==> config.mk <==
export PLATFORM = ihp-sg13g2
export DESIGN_NAME = led_code_arbiter_flat
export DESIGN_NICKNAME = d
export VERILOG_FILES = /design/src/rtl/led_ctrl_pkg.sv /design/src/rtl/led_code_arbiter_if.sv /design/src/rtl/led_tick_gen.sv /design/src/rtl/led_code_arbiter.sv /design/src/flat_wrapper.sv
export SDC_FILE = /design/constraint.sdc
export NUM_CORES = 1
export LEC_CHECK = 0
export ABC_AREA = 1
export BUFFER_PORTS_ARGS = -buffer_cell sg13g2_buf_2
export CAP_MARGIN = 20
export CORE_AREA = 30 30 93 96
export CTS_CLUSTER_DIAMETER = 50
export DETAILED_ROUTE_END_ITERATION = 10
export DIE_AREA = 0 0 123 126
export PLACE_DENSITY = 0.68
export SYNTH_ARGS = -nofsm -noshare
export SYNTH_HDL_FRONTEND = slang
export SYNTH_HIERARCHICAL = 1
export SYNTH_SLANG_ARGS = --single-unit
==> constraint.sdc <==
create_clock -name clk -period 1.9 [get_ports clk]
set_input_delay 0.19 -clock clk [delete_from_list [all_inputs] [get_ports clk]]
set_output_delay 0.19 -clock clk [all_outputs]
set_load 0.01 [all_outputs]
==> src/rtl/led_ctrl_pkg.sv <==
// Shared types and constants for the LED blink-code arbiter slice.
package led_ctrl_pkg;

   // Width of a blink code (flash count) supplied by each requester
   localparam int CODE_W = 4;

   // Default timing, kept small so a short simulation shows complete codes
   localparam int DEF_TICK_DIV  = 4;
   localparam int DEF_ON_TICKS  = 2;
   localparam int DEF_OFF_TICKS = 2;
   localparam int DEF_GAP_TICKS = 4;

   // Flash-sequencing FSM states
   typedef enum logic [1:0] {
      IDLE = 2'd0,
      ON   = 2'd1,
      OFF  = 2'd2,
      GAP  = 2'd3
   } led_state_t;

   // Largest of three tick counts, used to size the phase counter
   function automatic int max3(input int a, input int b, input int c);
      int m;
      m = a;
      if (b > m) m = b;
      if (c > m) m = c;
      return m;
   endfunction

endpackage

==> src/rtl/led_code_arbiter_if.sv <==
// Request/grant and LED status bundle between the requesters and the arbiter.
interface led_code_arbiter_if;
   import led_ctrl_pkg::*;

   logic [1:0]        req;
   logic [CODE_W-1:0] code0;
   logic [CODE_W-1:0] code1;
   logic [1:0]        gnt;
   logic              led;
   logic              busy;
   logic              done;

   // Requester side: raises requests and codes, watches grant and status
   modport master (
      output req, code0, code1,
      input  gnt, led, busy, done
   );

   // Arbiter side: consumes requests and codes, drives grant, LED and status
   modport slave (
      input  req, code0, code1,
      output gnt, led, busy, done
   );

endinterface

==> src/rtl/led_tick_gen.sv <==
// Timing-tick prescaler: one tick every TICK_DIV clocks, restartable with clr.
module led_tick_gen #(
   parameter int TICK_DIV = led_ctrl_pkg::DEF_TICK_DIV
) (
   input  logic clk,
   input  logic rst,
   input  logic clr,
   output logic tick
);

   localparam int            CW   = (TICK_DIV > 1) ? $clog2(TICK_DIV) : 1;
   localparam logic [CW-1:0] LAST = CW'(TICK_DIV - 1);

   logic [CW-1:0] tick_cnt;

   // Free-running 0..TICK_DIV-1 counter; clr realigns it to the start of a code
   always_ff @(posedge clk) begin
      if (rst || clr) begin
         tick_cnt <= '0;
      end else if (tick_cnt == LAST) begin
         tick_cnt <= '0;
      end else begin
         tick_cnt <= tick_cnt + CW'(1);
      end
   end

   assign tick = (tick_cnt == LAST);

endmodule

==> src/rtl/led_code_arbiter.sv <==
// Shares one LED between two requesters, each showing an N-flash blink code
// followed by a dark gap. Round-robin arbitration on ties.
module led_code_arbiter
   import led_ctrl_pkg::*;
#(
   parameter int TICK_DIV  = DEF_TICK_DIV,
   parameter int ON_TICKS  = DEF_ON_TICKS,
   parameter int OFF_TICKS = DEF_OFF_TICKS,
   parameter int GAP_TICKS = DEF_GAP_TICKS
) (
   input  logic               clk,
   input  logic               rst,
   led_code_arbiter_if.slave  bus
);

   localparam int            PHASE_MAX = max3(ON_TICKS, OFF_TICKS, GAP_TICKS);
   localparam int            PW        = $clog2(PHASE_MAX) + 1;
   localparam logic [PW-1:0] ON_LAST   = PW'(ON_TICKS - 1);
   localparam logic [PW-1:0] OFF_LAST  = PW'(OFF_TICKS - 1);
   localparam logic [PW-1:0] GAP_LAST  = PW'(GAP_TICKS - 1);

   led_state_t        state;
   logic [1:0]        gnt_q;
   logic              led_q;
   logic              busy_q;
   logic              done_q;
   logic              rr_last;
   logic [CODE_W-1:0] remaining;
   logic [PW-1:0]     phase_cnt;

   logic              tick;
   logic              arb_en;
   logic              win_valid;
   logic              win_idx;
   logic [1:0]        win_onehot;
   logic [CODE_W-1:0] win_code;
   logic              grant;
   logic [PW-1:0]     phase_last;
   logic              phase_end;

   // Prescaler restarts on every grant so each code begins on a tick boundary
   led_tick_gen #(
      .TICK_DIV (TICK_DIV)
   ) u_tick_gen (
      .clk  (clk),
      .rst  (rst),
      .clr  (grant),
      .tick (tick)
   );

   // Pick a winner in IDLE. Arbitration is held off while a grant pulse is
   // still visible, because the requester only drops req after seeing it;
   // otherwise a zero-length code would be granted twice.
   always_comb begin
      arb_en    = (state == IDLE) && (gnt_q == 2'b00);
      win_valid = 1'b0;
      win_idx   = 1'b0;
      case (bus.req)
         2'b01: begin
            win_valid = 1'b1;
            win_idx   = 1'b0;
         end
         2'b10: begin
            win_valid = 1'b1;
            win_idx   = 1'b1;
         end
         2'b11: begin
            win_valid = 1'b1;
            win_idx   = ~rr_last;
         end
         default: begin
            win_valid = 1'b0;
            win_idx   = 1'b0;
         end
      endcase
      win_onehot = win_idx ? 2'b10 : 2'b01;
      win_code   = win_idx ? bus.code1 : bus.code0;
      grant      = arb_en && win_valid;
   end

   // Tick count that ends the current phase, and whether this tick ends it
   always_comb begin
      phase_last = ON_LAST;
      case (state)
         ON:      phase_last = ON_LAST;
         OFF:     phase_last = OFF_LAST;
         GAP:     phase_last = GAP_LAST;
         default: phase_last = ON_LAST;
      endcase
      phase_end = tick && (phase_cnt == phase_last);
   end

   // Flash-sequencing FSM with registered grant, LED and status outputs
   always_ff @(posedge clk) begin
      if (rst) begin
         state     <= IDLE;
         gnt_q     <= 2'b00;
         led_q     <= 1'b0;
         busy_q    <= 1'b0;
         done_q    <= 1'b0;
         rr_last   <= 1'b0;
         remaining <= '0;
         phase_cnt <= '0;
      end else begin
         gnt_q  <= 2'b00;
         done_q <= 1'b0;
         case (state)
            IDLE: begin
               if (grant) begin
                  gnt_q     <= win_onehot;
                  rr_last   <= win_idx;
                  remaining <= win_code;
                  phase_cnt <= '0;
                  if (win_code != '0) begin
                     state  <= ON;
                     led_q  <= 1'b1;
                     busy_q <= 1'b1;
                  end else begin
                     done_q <= 1'b1;
                  end
               end
            end
            ON: begin
               if (phase_end) begin
                  phase_cnt <= '0;
                  state     <= OFF;
                  led_q     <= 1'b0;
                  if (remaining != '0) begin
                     remaining <= remaining - CODE_W'(1);
                  end
               end else if (tick) begin
                  phase_cnt <= phase_cnt + PW'(1);
               end
            end
            OFF: begin
               if (phase_end) begin
                  phase_cnt <= '0;
                  if (remaining == '0) begin
                     state <= GAP;
                  end else begin
                     state <= ON;
                     led_q <= 1'b1;
                  end
               end else if (tick) begin
                  phase_cnt <= phase_cnt + PW'(1);
               end
            end
            GAP: begin
               if (phase_end) begin
                  phase_cnt <= '0;
                  state     <= IDLE;
                  busy_q    <= 1'b0;
                  done_q    <= 1'b1;
               end else if (tick) begin
                  phase_cnt <= phase_cnt + PW'(1);
               end
            end
            default: begin
               state <= IDLE;
            end
         endcase
      end
   end

   assign bus.gnt  = gnt_q;
   assign bus.led  = led_q;
   assign bus.busy = busy_q;
   assign bus.done = done_q;

endmodule

==> src/flat_wrapper.sv <==
// flat-port wrapper written by rule: the top's interface ports become plain ports
module led_code_arbiter_flat import led_ctrl_pkg::*;
#(
   parameter int TICK_DIV  = DEF_TICK_DIV,
   parameter int ON_TICKS  = DEF_ON_TICKS,
   parameter int OFF_TICKS = DEF_OFF_TICKS,
   parameter int GAP_TICKS = DEF_GAP_TICKS
)
  (clk, rst, bus_req, bus_code0, bus_code1, bus_gnt, bus_led, bus_busy, bus_done);
  led_code_arbiter_if bus_i ();
  input  logic clk;
  input  logic rst;
  input wire logic [$bits(bus_i.req)-1:0] bus_req;
  input wire logic [$bits(bus_i.code0)-1:0] bus_code0;
  input wire logic [$bits(bus_i.code1)-1:0] bus_code1;
  output wire logic [$bits(bus_i.gnt)-1:0] bus_gnt;
  output wire logic [$bits(bus_i.led)-1:0] bus_led;
  output wire logic [$bits(bus_i.busy)-1:0] bus_busy;
  output wire logic [$bits(bus_i.done)-1:0] bus_done;
  assign bus_i.req = bus_req;
  assign bus_i.code0 = bus_code0;
  assign bus_i.code1 = bus_code1;
  assign bus_gnt = bus_i.gnt;
  assign bus_led = bus_i.led;
  assign bus_busy = bus_i.busy;
  assign bus_done = bus_i.done;
  led_code_arbiter #(.TICK_DIV(TICK_DIV), .ON_TICKS(ON_TICKS), .OFF_TICKS(OFF_TICKS), .GAP_TICKS(GAP_TICKS)) u_core (.clk(clk), .rst(rst), .bus(bus_i));
endmodule
* Yosys cells after proc, flatten, opt, wreduce, memory -nomap -nowiden *
Index checks and enable logic that the tools add are counted.

storage, ports and cells
  word-level logic and storage cells = 84
  output and inout bits = 5
  input bits = 12
  register bits = 17

cells by class
  mux-type cells = 31
  bitwise logic cells = 3
  eq/ne operators = 16
  reductions and logical operators = 22
  add/sub/neg operators = 3

operator list
  cell                 count
  $mux 2               8
  $mux 4               4
  $eq 2x2->1 const B   5
  $mux 1               9
  $mux 3               3
  $reduce_or 3->1      3
  $ne 2x1->1 const B   4
  $pmux 2 s4           1
  $pmux 4 s2           1
  $reduce_and 4->1     2
  $reduce_bool 4->1    2
  $ne 2x2->1 const B   3
  $pmux 1 s2           3
  $pmux 3 s2           1
  $reduce_and 6->1     1
  $reduce_and 5->1     1
  $eq 2x1->1 const B   2
  $logic_not 2->1      2
  $logic_not 4->1      1
  $reduce_and 2->1     2
  $reduce_bool 2->1    2
  $sub 4x1->4 const B  1
  $add 3x1->3 const B  1
  $eq 3x2->1           1
  other kinds (8)      12

* Logic depth before layout (Yosys ltp) *
Gate-level depths: netlist (run 1).

  word-level depth = 7
  depth in mapped cells = 11
  gate-level depth less buffers = 11

* Cells and area by module *
Netlist (run 1), hierarchy kept.

modules (own cells, without submodules)
  module            seq. area each (um^2)  times used  area each (um^2)  cells each
  led_code_arbiter  734.8                  1           1607.5            114
  led_tick_gen      98.0                   1           190.5             12

* Worst setup path after synthesis (run 1) *
No wires, ideal clock.

  path type = register -> register
  start = reg u_core.u_tick_gen.tick_cnt[0]
  end = reg u_core.state[1]
  setup slack = 1011 ps
  data required time = 1777 ps
  buffers on the path = 0
  period minus slack after synthesis = 889 ps
  stages on the path, launching flop included = 9
  setup time = 123 ps
  arrival = 766 ps
  cells stage by stage = dfrbpq_1 -> nand2_2 -> inv_1 -> nand3b_1 -> nor2_1 -> nand2b_1 -> nand2_2 -> nand2_1 -> a21oi_1

between the ends
  word-level cells in the longest chain between the ends = 4
  elaborated cells on any way between the ends = 6
  those cells by class = eq/ne: 4; reduce/logical: 2

RTL lines
  what                                   RTL line                 RTL
  start: declaration                     led_tick_gen.sv:14       logic [CW-1:0] tick_cnt;
  start signal: assignment               led_tick_gen.sv:23       tick_cnt <= tick_cnt + CW'(1);
  $eq 2x2->1 (*)                         led_tick_gen.sv:27       assign tick = (tick_cnt == LAST);
  net u_core.tick                        led_code_arbiter.sv:31   logic tick;
  $logic_and 1x1->1 (*)                  led_code_arbiter.sv:90   phase_end = tick && (phase_cnt == phase_last);
  $ne 2x1->1 (no source line)            --
  $reduce_and 5->1 (no source line) (*)  --
  end signal: assignment                 led_code_arbiter.sv:96   state <= IDLE;
  end signal: assignment                 led_code_arbiter.sv:115  state <= ON;
  end signal: assignment                 led_code_arbiter.sv:126  state <= OFF;
  end: declaration                       led_code_arbiter.sv:22   led_state_t state;

Mark *: on every way through the listed nets, which the timed path passes. The rest lies on a longest branch.
A chain may end at the register's enable or synchronous reset.

* Worst setup path in the final report (run 1) *
  start = reg u_core.state[1]
  end = reg u_core.state[1]

between the ends
  word-level cells in the longest chain between the ends = 6
  elaborated cells on any way between the ends = 16
  those cells by class = eq/ne: 9; mux: 2; reduce/logical: 5

RTL lines
  what                               RTL line                                         RTL
  $eq 2x2->1                         led_code_arbiter.sv:84, led_code_arbiter.sv:107
  $mux 2                             led_code_arbiter.sv:84                           case (state)
  $eq 3x2->1                         led_code_arbiter.sv:90
  $logic_and 1x1->1                  led_code_arbiter.sv:90
  $ne 2x1->1 (no source line)        --
  $reduce_and 5->1 (no source line)  --

Parallel ways exist; a longest one is shown, timed or not.

==> results.txt, run 1 <==
----------------------------------------------------
[Run status]
  Outcome ... complete, no violations

[Worst setup path]
  CP max FO ... 6
  Data arrival at the endpoint of the critical path ... 1.12 ns
  Buffers & Inverters on Critical Path ... 0
  Required time worst endpoint ... 1.96 ns
  CP max stage delay ... 0.25 ns
  Setup crit end kind ... flip-flop
  Critical Path Slowest Stage Cell ... sg13g2_dfrbpq_1
  Startpoint kind of the worst setup timing path ... flip-flop
  Dominant delay contributor by cell family on the critical path ... simple AND/OR/NAND/NOR gates
  Critical Setup Path Class ... flip-flop to flip-flop
  Cells traversed along the worst timing path ... nand2_1 -> xnor2_1 -> nor2_1 -> nand2b_1 -> nand2_2 -> nand2_1 -> a21oi_1
  Most repeated library cell on the critical path ... sg13g2_nand2_1

[STA]
  Worst slew pin tran ... 0.206 ns
  Setup repair after global routing missed its margin ... no
  Highest clock rate ... 947 MHz
  Rel. slew slack ... 91.8%
  Max-fanout violation count ... 0
  Crit share post-route ... a little under three fifths
  Time the final worst path needs with I/O delays and setup ... ~1.1 ns
  Setup tns final ... 0 ns
  Total count of hold-check failures in the final report ... 0
  Worst clock skew on the final layout ... a little over 0.008 ns
  Worst Hold Margin ... 0.189 ns
  Count of final max-slew check failures ... 0
  Number of failing setup endpoints in the final timing report ... 0

[Synthesis]
  Register bit total from synthesis ... 17
  Number of synthesis warnings ... 5
  Cells taking the most area after synthesis ... sg13g2_dfrbpq_1 (46%), sg13g2_a21oi_1 (9.1%), sg13g2_nand2_2 (8.5%), sg13g2_nand2_1 (6.1%), sg13g2_nand3_1 (4.5%)
  Cell type with the largest total area after synthesis ... sg13g2_dfrbpq_1
  Netlist cell types ... 21
  Gate Count Post-Synth ... 126
  Primary FF master, synth ... sg13g2_dfrbpq_1
  Area share of the largest cell type after synthesis ... 46.3%
  Sequential-to-total area share from yosys stat ... 46.3%
  Cell Area, Synth ... around 0.0018 mm^2
  Mean instance size in the synthesized netlist ... 14.3 um^2

[Clock network]
  Clock-pin slew on the worst setup and hold paths ... about 0.05 ns
  Clock tree from TritonCTS ... built
  Number of buffers added by the clock tree synthesis step ... 5
  Number of clock sinks ... 17
  Worst-skew pair later-pin latency ... 0.19 ns
  Number of cells upsized or downsized after cts ... 0
  Hold buffers post-CTS ... 0
  Maximum level of the CTS H-tree ... 2
  Clock tree root driver cell ... sg13g2_buf_2
  Buffers from clock root to sink, at most ... 2
  Number of buffers inserted to repair setup after CTS ... 0

[Die]
  I/O pins ... 17
  Die footprint ... 0.0155 mm^2
  N_taps ... 0
  Horizontal die dimension ... about 120 um
  Initial standard-cell utilization of the core ... 44.8%
  Die Span Y ... 126 um
  Cell Rows ... 17
  Core Region ... 0.00401 mm^2

[Global routing]
  Overall overflow remaining after global route ... 0
  Pin count of the biggest net entering global routing ... 9
  Global-route wire length before repair ... about 5000 um
  Antenna violations before repair ... 0
  Number of global-route vias before repair ... between 800 and 900
  Combined global-route utilization of all metal layers ... 2.94%

[Layout]
  Area of the multi-input gates ... roughly 870 um^2
  Commonest cells after routing, fill and taps aside ... sg13g2_buf_2 (21), sg13g2_a21oi_1 (18), sg13g2_dfrbpq_1 (17), sg13g2_tiehi (17), sg13g2_nand2_1 (15)
  Diodes inserted ... 0
  Number of fillers in the final layout ... ~240
  FF/Latch Area ... 833 um^2
  Post-synthesis to final-layout area growth ... 18.4%
  Number of nets in the layout ... 178
  Share of layout cells above drive strength 1 ... 28.1%
  Commonest non-fill, non-tap cell in the layout ... sg13g2_buf_2

[Power and ir drop]
  Static leakage ... roughly 0.12 uW
  Comb power frac ... 26.8%
  Fraction of power spent switching nets ... 28.2%
  Internal power consumption ... 750 uW
  Portion of total power attributed to sequential cells ... 59.9%
  Clock share of power ... 13.3%
  Ratio of total power to cell area ... around 490 mW/mm^2
  Total net switching power ... 295 uW
  Largest vdd supply drop ... 3.73 mV

[Routing]
  Detailed Route Iter0 Violations ... 43
  Routed vias ... 840
  Final Routed Wirelength ... around 3100 um
  Antenna violation net count after detailed routing ... 0
  First-pass detailed-route iteration total ... 4
  Vias per cell ... 5.03
  Drt wl/cell ... about 19 um
  Number of remaining DRC errors ... 0

[Run]
  Total of max-cap violations ... 0

[Hold path]
  HP Class ... primary input to flip-flop

[Placement]
  Routability-driven placement congestion ratio ... 0.483
  Port buffer count ... 16
  DPL Wire Length ... 2520 um

----------------------------------------------------
logic make-up (layout without fill, tap and decap cells):
logic type | count (synthesis) | in the layout | synth area share, %
simple gates | 66 | 66 | 33.0
compound gates | 27 | 27 | 14.0
flops | 17 | 17 | 46.3
buf+inv | 12 | 38 | 4.24
other cells | 2 | 17 | 0.807
xor+xnor | 2 | 2 | 1.61
cells in the mapped netlist (3+ instances only):
master / number
sg13g2_a21oi_1: 18
sg13g2_dfrbpq_1: 17
sg13g2_inv_1: 6
sg13g2_inv_2: 6
sg13g2_nand2_1: 15
sg13g2_nand2_2: 14
sg13g2_nand2b_1: 3
sg13g2_nand3_1: 9
sg13g2_nor2_1: 11
sg13g2_nor2_2: 4
sg13g2_nor3_1: 5
sg13g2_o21ai_1: 7
flip-flops by register name (all words and copies together) (netlist names):
register	count
u_core/bus.led	1
u_core/u_tick_gen/tick_cnt	2
u_core/bus.done	1
u_core/rr_last	1
u_core/remaining	4
u_core/bus.gnt	2
u_core/phase_cnt	3
u_core/bus.busy	1
u_core/state	2
worst reg2reg max path, stage delays in order, from the launching register on:
cell,delay [ns]
sg13g2_dfrbpq_1,0.25
sg13g2_nand2_1,0.11
sg13g2_xnor2_1,0.11
sg13g2_nor2_1,0.12
sg13g2_nand2b_1,0.14
sg13g2_nand2_2,0.08
sg13g2_nand2_1,0.06
sg13g2_a21oi_1,0.07
power groups by stage:
| stage | Clock, uW | Combinational [uW] | Sequential (uW) |
|---|---|---|---|
| after floorplan | 0 | 209 | 629 |
| after global placement | 0 | 276 | 633 |
| after detailed placement | 0 | 281 | 634 |
| after CTS | 147 | 283 | 625 |
| after global routing | 161 | 318 | 630 |
| final | 139 | 280 | 626 |
area by class of cell:
cell class                 instances  area share [%]
clock inverter                     3           0.767
clock buffer                       5            2.13
timing repair buffer              18            7.50
tie                               17            5.80
multi-input combinational         95            41.1
sequential                        17            39.1
inverter                          12            3.58
through the flow:
stage	power [uW]	cell area [um^2]	utilization [%]	instances	setup slack (ns)
3_3_place_gp	909	2070	51.5	159	0.841
4_1_cts	1050	2130	53.1	167	0.827
3_5_place_dp	915	2070	51.5	159	0.828
5_1_grt	1110	2130	53.1	167	0.713
6_report	1050	2130	53.1	167	0.844
2_1_floorplan	838	1910	-	141	1.01
worst paths after layout:
path	start	slack (ns)	depth (start not counted)	end
max reg2reg	u_core/state[1]	0.84	7	u_core/state[1]
min reg2reg	u_core/bus.led	0.29	2	u_core/bus.led
max	u_core/state[1]	0.84	7	u_core/state[1]
min	rst	0.19	2	u_core/state[0]
routing by layer:
metal   GRT usage [%]  part of all wire [%]  routed length, um  vias to the layer above
Metal1              -                     -                  -                      493
Metal2           7.68                    60               1850                      339
Metal3           4.50                    39               1220                        8
Metal4              0                   1.1                 34                        0
Metal5              0                     0                  0                        -
(Power assumes the default switching activity.)
==> run 2, diff against run 1 <==
--- a/config.mk
+++ b/config.mk
@@ -5,14 +5,14 @@
 export SDC_FILE = /design/constraint.sdc
 export NUM_CORES = 1
 export LEC_CHECK = 0
-export ABC_AREA = 1
+export ABC_AREA = 0
 export BUFFER_PORTS_ARGS = -buffer_cell sg13g2_buf_2
 export CAP_MARGIN = 20
 export CORE_AREA = 30 30 93 96
 export CTS_CLUSTER_DIAMETER = 50
 export DETAILED_ROUTE_END_ITERATION = 10
 export DIE_AREA = 0 0 123 126
-export PLACE_DENSITY = 0.68
+export PLACE_DENSITY = 0.73
 export SYNTH_ARGS = -nofsm -noshare
 export SYNTH_HDL_FRONTEND = slang
 export SYNTH_HIERARCHICAL = 1
==> constraint.sdc (replaced) <==
create_clock -name clk -period 0.96 [get_ports clk]
set_input_delay 0.096 -clock clk [delete_from_list [all_inputs] [get_ports clk]]
set_output_delay 0.096 -clock clk [all_outputs]
set_load 0.01 [all_outputs]
==> run 2 against run 1 <==
The run now ends with negative setup slack unresolved. Maximum frequency increased by 2.8%. Core utilization increased by 10 points. Clock power increased by 100%. Global-route usage increased by 0.72 points. Register-to-register slack got worse by 0.91 ns.
==> results.txt, run 2 <==
----------------------------------------------------
[STA]
  Worst setup margin ... -0.0669 ns (-0.911 ns)
  Rel. slew slack ... 93.2% (+1.4 points)
  Count of final max-slew check failures ... 0 (unchanged)
  Highest clock rate ... 974 MHz (+2.8%)
  Worst slew pin tran ... 0.171 ns (-0.0358 ns)
  Worst clock skew on the final layout ... 0.0125 ns (+0.00436 ns)
  Crit share post-route ... 107% (+51 points)
  Max-fanout violation count ... 0 (unchanged)
  Total count of hold-check failures in the final report ... 0 (unchanged)
  Setup repair after global routing missed its margin ... yes
  Number of failing setup endpoints in the final timing report ... 11 (+11)
  Time the final worst path needs with I/O delays and setup ... 1.03 ns (-0.0291 ns)

[Die]
  Die footprint ... 0.0155 mm^2 (unchanged)
  Die Span Y ... 126 um (unchanged)
  Initial standard-cell utilization of the core ... 46.9% (+2.0 points)
  Cell Rows ... 17 (unchanged)
  N_taps ... 0 (unchanged)
  Core Region ... 0.00401 mm^2 (unchanged)
  Horizontal die dimension ... 123 um (unchanged)
  I/O pins ... 17 (unchanged)

[Layout]
  Area of the multi-input gates ... 0.00101 mm^2 (+16%)
  Commonest non-fill, non-tap cell in the layout ... sg13g2_buf_1
  FF/Latch Area ... 836 um^2 (+0.44%)
  Number of standard cells in the layout, taps in and fillers out ... 201 (+20%)
  Register containing the most flip-flops in the final layout ... u_core/remaining
  Diodes inserted ... 0 (unchanged)
  Largest registers ... u_core/remaining (4), u_core/phase_cnt (3)
  Share of layout cells above drive strength 1 ... 23.4% (-4.8 points)
  Number of fillers in the final layout ... 228 (-3.4%)
  Commonest cells after routing, fill and taps aside ... sg13g2_buf_1 (32), sg13g2_buf_2 (27), sg13g2_tiehi (17)
  Number of nets in the layout ... 212 (+19%)
  Flip-flop count of the largest register, all copies and words added ... 4 (unchanged)
  Post-synthesis to final-layout area growth ... 35.0%

[Worst setup path]
  Dominant delay contributor by cell family on the critical path ... simple AND/OR/NAND/NOR gates
  Data arrival at the endpoint of the critical path ... 1.09 ns (-0.03 ns)
  Setup crit end kind ... flip-flop
  CP max stage delay ... 0.20 ns (-0.05 ns)
  Startpoint kind of the worst setup timing path ... flip-flop
  Cells traversed along the worst timing path ... and2_1 -> buf_1 -> buf_2 -> nand2_2 -> nor2_2 -> and4_1 -> nand2b_1 -> a21oi_1
  Critical Path Slowest Stage Cell ... sg13g2_dfrbpq_1
  CP max FO ... 3 (-3)
  Required time worst endpoint ... 1.03 ns (-0.93 ns)
  Critical Setup Path Class ... flip-flop to flip-flop
  Buffers & Inverters on Critical Path ... 2 (+2)

[Routing]
  Routed vias ... 1,133 (+35%)
  Number of remaining DRC errors ... 0 (unchanged)
  Vias per cell ... 5.64 (+12%)
  First-pass detailed-route iteration total ... 4 (unchanged)
  Detailed Route Iter0 Violations ... 78 (+81%)
  Final Routed Wirelength ... 4220 um (+36%)
  Antenna violation net count after detailed routing ... 0 (unchanged)
  Drt wl/cell ... 21.0 um (+13%)

[Synthesis]
  Primary FF master, synth ... sg13g2_dfrbpq_1
  Most frequent cell after synthesis ... sg13g2_dfrbpq_1
  Mean instance size in the synthesized netlist ... 14.9 um^2 (+4.5%)
  Cells taking the most area after synthesis ... sg13g2_dfrbpq_1 (44%), sg13g2_a21oi_1 (6.3%), sg13g2_o21ai_1 (6.3%), sg13g2_nor2_1 (5.0%), sg13g2_nand2_1 (4.6%)
  Most instantiated cells after synthesis ... sg13g2_dfrbpq_1 (17), sg13g2_a21oi_1 (13), sg13g2_nor2_1 (13), sg13g2_o21ai_1 (13), sg13g2_nand2_1 (12)
  Register bit total from synthesis ... 17 (unchanged)
  Number of synthesis warnings ... 5 (unchanged)
  Cell type with the largest total area after synthesis ... sg13g2_dfrbpq_1
  Gate Count Post-Synth ... 126 (unchanged)
  Cell Area, Synth ... 0.00188 mm^2 (+4.5%)
  Area share of the largest cell type after synthesis ... 44.3% (-2.0 points)
  Sequential-to-total area share from yosys stat ... 44.3% (-2.0 points)
  Netlist cell types ... 30 (+43%)

[Global routing]
  Combined global-route utilization of all metal layers ... 3.67% (+0.72 points)
  Number of global-route vias before repair ... 1,063 (+24%)
  Global-route wire length before repair ... 6340 um (+27%)
  Antenna violations before repair ... 0 (unchanged)
  Pin count of the biggest net entering global routing ... 9 (unchanged)
  Overall overflow remaining after global route ... 0 (unchanged)

[Power and ir drop]
  Static leakage ... 0.102 uW (-18%)
  Ratio of total power to cell area ... 803 mW/mm^2 (+64%)
  Largest vdd supply drop ... 4.35 mV (+17%)
  Final total power ... 2040 uW (+95%)

[Run status]
  Violations in the final reports ... negative setup slack
  Outcome ... finished, violations left

[Clock network]
  Clock-pin slew on the worst setup and hold paths ... 0.06 ns (about the same)
  Clock tree from TritonCTS ... built
  Clock tree root driver cell ... sg13g2_buf_2
  Number of clock sinks ... 17 (unchanged)
  Worst-skew pair later-pin latency ... 0.19 ns (about the same)
  Maximum level of the CTS H-tree ... 2 (unchanged)
  Hold buffers post-CTS ... 0 (unchanged)
  Number of buffers added by the clock tree synthesis step ... 5 (unchanged)
  Buffers from clock root to sink, at most ... 2 (unchanged)

[Hold path]
  HP Class ... primary input to flip-flop

[Run]
  Total of max-cap violations ... 0 (unchanged)

[Placement]
  Port buffer count ... 16 (unchanged)
  Routability-driven placement congestion ratio ... 0.486 (+0.50%)
  Worst slack after detailed placement ... -0.0591 ns (-0.888 ns)
  Placed cells ... 185 (+16%)
  DPL Wire Length ... 3230 um (+28%)

----------------------------------------------------
run 2: logic make-up (layout without fill, tap and decap cells):
| kind of cell | after synthesis | in the layout | synth area share, % |
|---|---|---|---|
| and+or+nand+nor | 63 | 63 | 31.5 |
| AOI/OAI and AO/OA | 29 | 29 | 14.5 |
| DFF | 17 | 17 | 44.3 |
| buffers and inverters | 9 | 69 | 3.76 |
| xor gates and xnor gates | 3 | 3 | 2.32 |
| muxes | 3 | 3 | 2.90 |
| other | 2 | 17 | 0.772 |
run 2: routing by layer:
layer | GRT usage, % | routed length, um
Metal5 | 0 | 0
Metal4 | 0 | 136
Metal3 | 4.89 | 1620
Metal2 | 10.5 | 2460
run 2: metrics by stage:
step                      cell area [um^2]  TNS [ns]  hold slack [ns]  utilization (%)
after floorplan                       1990   -0.0376            0.152                -
after global placement                2350   -0.0173            0.280             58.5
after detailed placement              2350    -0.263            0.283             58.5
after CTS                             2470    -0.110           0.0606             61.6
after global routing                  2540     -1.27           0.0562             63.3
final                                 2540    -0.392           0.0783             63.3
run 2: timing repair:
action                                  in CTS  in global routing
endpoints found under the setup margin      11                 13
gates resized for setup                      9                 11
setup buffers                                4                  4
pin swaps                                    4                  8
run 2: worst paths after layout:
path	from	to	slack, ns	depth (start not counted)
max	u_core/u_tick_gen/tick_cnt[1]	u_core/bus.busy	-0.07	8
min	rst	u_core/rr_last	0.08	2
max reg2reg	u_core/u_tick_gen/tick_cnt[1]	u_core/bus.busy	-0.07	8
min reg2reg	u_core/rr_last	u_core/rr_last	0.32	2
run 2: layout make-up:
cell class                      instances  area share, %
Multi-Input combinational cell         98           40.0
Sequential cell                        17           33.0
Timing Repair Buffer                   56           18.5
Tie cell                               17           4.86
Clock buffer                            5           1.79
Inverter                                5           1.29
Clock inverter                          3          0.643
run 2: report_power, final:
group,internal [uW],switching [uW],total (uW)
Clock,113,168,281
Sequential,1090,47.0,1140
Combinational,293,327,620
Total,1500,543,2040
==> run 3, diff against run 2 <==
--- a/config.mk
+++ b/config.mk
@@ -7,12 +7,12 @@
 export LEC_CHECK = 0
 export ABC_AREA = 0
 export BUFFER_PORTS_ARGS = -buffer_cell sg13g2_buf_2
-export CAP_MARGIN = 20
 export CORE_AREA = 30 30 93 96
 export CTS_CLUSTER_DIAMETER = 50
 export DETAILED_ROUTE_END_ITERATION = 10
 export DIE_AREA = 0 0 123 126
 export PLACE_DENSITY = 0.73
+export SKIP_CTS_REPAIR_TIMING = 1
 export SYNTH_ARGS = -nofsm -noshare
 export SYNTH_HDL_FRONTEND = slang
 export SYNTH_HIERARCHICAL = 1
==> run 3 against run 2 <==
The run still ends with negative setup slack unresolved. Critical path depth stayed put. Worst setup slack better by 0.0061 ns. Final cell count is 1.5% lower. Wire length is 2.6% lower. Largest cell class unchanged. Highest routed layer unchanged.
==> results.txt, run 3 (synthesized netlist as in run 2, its figures left out) <==
----------------------------------------------------
[Layout]
  Largest registers ... u_core/remaining (4), u_core/phase_cnt (3)
  Area of all placed cells without fillers ... 0.00251 mm^2 (-1.0%)
  Diodes inserted ... 0 (unchanged)
  Register containing the most flip-flops in the final layout ... u_core/remaining
  Number of nets in the layout ... 209 (-1.4%)
  Commonest non-fill, non-tap cell in the layout ... sg13g2_buf_1
  Post-synthesis to final-layout area growth ... 33.7%
  Number of fillers in the final layout ... 224 (-1.8%)
  Flip-flop count of the largest register, all copies and words added ... 4 (unchanged)
  Share of layout cells above drive strength 1 ... 24.7% (+1.4 points)
  Commonest cells after routing, fill and taps aside ... sg13g2_buf_1 (30), sg13g2_buf_2 (27), sg13g2_tiehi (17)

[Worst setup path]
  Setup crit end kind ... flip-flop
  Required time worst endpoint ... 1.03 ns (about the same)
  Data arrival at the endpoint of the critical path ... 1.09 ns (about the same)
  CP max FO ... 3 (unchanged)
  Startpoint of the most critical register-to-register path ... u_core/u_tick_gen/tick_cnt[1]
  Critical Setup Path Class ... flip-flop to flip-flop
  Startpoint kind of the worst setup timing path ... flip-flop
  Launch point of the critical path ... u_core/u_tick_gen/tick_cnt[1]

[Die]
  Die footprint ... 0.0155 mm^2 (unchanged)
  N_taps ... 0 (unchanged)
  I/O pins ... 17 (unchanged)
  Initial standard-cell utilization of the core ... 46.9% (unchanged)
  Horizontal die dimension ... 123 um (unchanged)
  Core Region ... 0.00401 mm^2 (unchanged)
  Die Span Y ... 126 um (unchanged)
  Cell Rows ... 17 (unchanged)

[Routing]
  Number of remaining DRC errors ... 0 (unchanged)
  Routed vias ... 1,098 (-3.1%)
  Antenna violation net count after detailed routing ... 0 (unchanged)
  Drt wl/cell ... 20.7 um (-1.1%)
  Metal3 wire length ... 1570 um (-3.0%)
  Final Routed Wirelength ... 4110 um (-2.6%)
  First-pass detailed-route iteration total ... 4 (unchanged)
  Routed length on Metal4 ... 148 um (+8.8%)
  Vias per cell ... 5.55 (-1.6%)
  Total routed wire length on the Metal2 layer ... 2390 um (-2.9%)
  Detailed Route Iter0 Violations ... 74 (-5.1%)

[STA]
  Highest clock rate ... 980 MHz (+0.59%)
  Count of final max-slew check failures ... 0 (unchanged)
  Total count of hold-check failures in the final report ... 0 (unchanged)
  Number of failing setup endpoints in the final timing report ... 9 (-2)
  Time the final worst path needs with I/O delays and setup ... 1.02 ns (-0.00606 ns)
  Worst slew pin tran ... 0.204 ns (+0.0334 ns)
  Worst clock skew on the final layout ... 0.0125 ns (+0.00000390 ns)
  Worst setup margin ... -0.0608 ns (+0.00606 ns)
  Setup repair after global routing missed its margin ... yes
  Crit share post-route ... 106% (-0.63 points)
  Setup tns final ... -0.290 ns (+0.102 ns)
  Rel. slew slack ... 91.9% (-1.3 points)
  Max-fanout violation count ... 0 (unchanged)

[Placement]
  Routability-driven placement congestion ratio ... 0.486 (unchanged)
  Port buffer count ... 16 (unchanged)
  Worst slack after detailed placement ... -0.0591 ns (unchanged)
  Instance area at placement ... 0.00235 mm^2 (unchanged)
  DPL Wire Length ... 3230 um (unchanged)

[Power and ir drop]
  Comb power frac ... 29.7% (-0.7 points)
  Ratio of total power to cell area ... 803 mW/mm^2 (about the same)
  Clock share of power ... 13.9% (about the same)
  Total net switching power ... 533 uW (-1.9%)
  Fraction of power spent switching nets ... 26.4% (-0.24 points)
  Largest vdd supply drop ... 7.74 mV (+78%)
  Static leakage ... 0.104 uW (+1.9%)
  Internal power consumption ... 1490 uW (-0.64%)
  Portion of total power attributed to sequential cells ... 56.4% (+0.6 points)

[Hold path]
  HP Class ... primary input to flip-flop
  Source of the worst hold timing path ... rst

[Run status]
  Outcome ... finished, violations left
  Violations in the final reports ... negative setup slack

[Clock network]
  Clock-pin slew on the worst setup and hold paths ... 0.06 ns (about the same)
  Clock tree from TritonCTS ... built
  Worst-skew pair later-pin latency ... 0.19 ns (about the same)
  Number of buffers added by the clock tree synthesis step ... 5 (unchanged)
  Clock tree root driver cell ... sg13g2_buf_2
  Buffers from clock root to sink, at most ... 2 (unchanged)
  Maximum level of the CTS H-tree ... 2 (unchanged)
  Number of clock sinks ... 17 (unchanged)

[Global routing]
  Combined global-route utilization of all metal layers ... 3.63% (-0.039 points)
  Antenna violations before repair ... 0 (unchanged)
  Number of global-route vias before repair ... 1,031 (-3.0%)
  Pin count of the biggest net entering global routing ... 9 (unchanged)
  Global-route wire length before repair ... 6240 um (-1.6%)
  Overall overflow remaining after global route ... 0 (unchanged)

[Run]
  Total of max-cap violations ... 0 (unchanged)

----------------------------------------------------
==> run 3: cell types whose count changed in the layout (fill, tap and decap cells not counted), sizes merged <==
cell and change:
buf -3
==> run 3: metrics by stage <==
stage	util (%)	hold slack [ns]	power (uW)	instances
6_report	62.7	0.0755	2020	198
5_1_grt	62.7	0.0562	2130	198
4_1_cts	60.0	0.0606	1980	193
3_5_place_dp	58.5	0.283	1700	185
3_3_place_gp	58.5	0.280	1680	185
2_1_floorplan	-	0.152	1460	141
==> run 3: power groups by stage <==
| stage | Sequential [uW] | Combinational [uW] | Clock, uW |
|---|---|---|---|
| 2_1_floorplan | 1150 | 313 | 0 |
| 3_3_place_gp | 1140 | 538 | 0 |
| 3_5_place_dp | 1140 | 552 | 0 |
| 4_1_cts | 1130 | 555 | 297 |
| 5_1_grt | 1140 | 659 | 324 |
| 6_report | 1140 | 600 | 281 |
==> run 3: worst max-delay path, stage by stage (launching register included) <==
cell and delay (ns):
sg13g2_dfrbpq_2 0.20, sg13g2_and2_1 0.10, sg13g2_buf_1 0.07, sg13g2_buf_2 0.08, sg13g2_nand2_2 0.06, sg13g2_nor2_2 0.09, sg13g2_and4_1 0.17, sg13g2_nand2b_1 0.08
sg13g2_a21oi_1 0.06
==> run 3: final cells by class <==
type | instances | area [um^2] | share of cell area (%)
clock buffers | 5 | 45.4 | 1.81
flip-flops and latches | 17 | 842 | 33.5
inverters | 5 | 32.7 | 1.30
multi-input cells | 98 | 1010 | 40.3
tie cells | 17 | 123 | 4.91
repair buffers | 53 | 441 | 17.5
clock inverters | 3 | 16.3 | 0.650
==> run 3: path summary, 6_finish.rpt <==
path	end	slack, ns	depth (start not counted)
max	u_core/bus.busy	-0.06	8
min	u_core/rr_last	0.08	2
max reg2reg	u_core/bus.busy	-0.06	8
min reg2reg	u_core/rr_last	0.32	2
==> run 3: per-layer routing <==
metal	vias up	track usage, %	part of all wire, %
Metal5	-	0	0
Metal4	0	0	3.6
Metal3	30	4.77	38
Metal2	484	10.5	58
Metal1	584	-	-
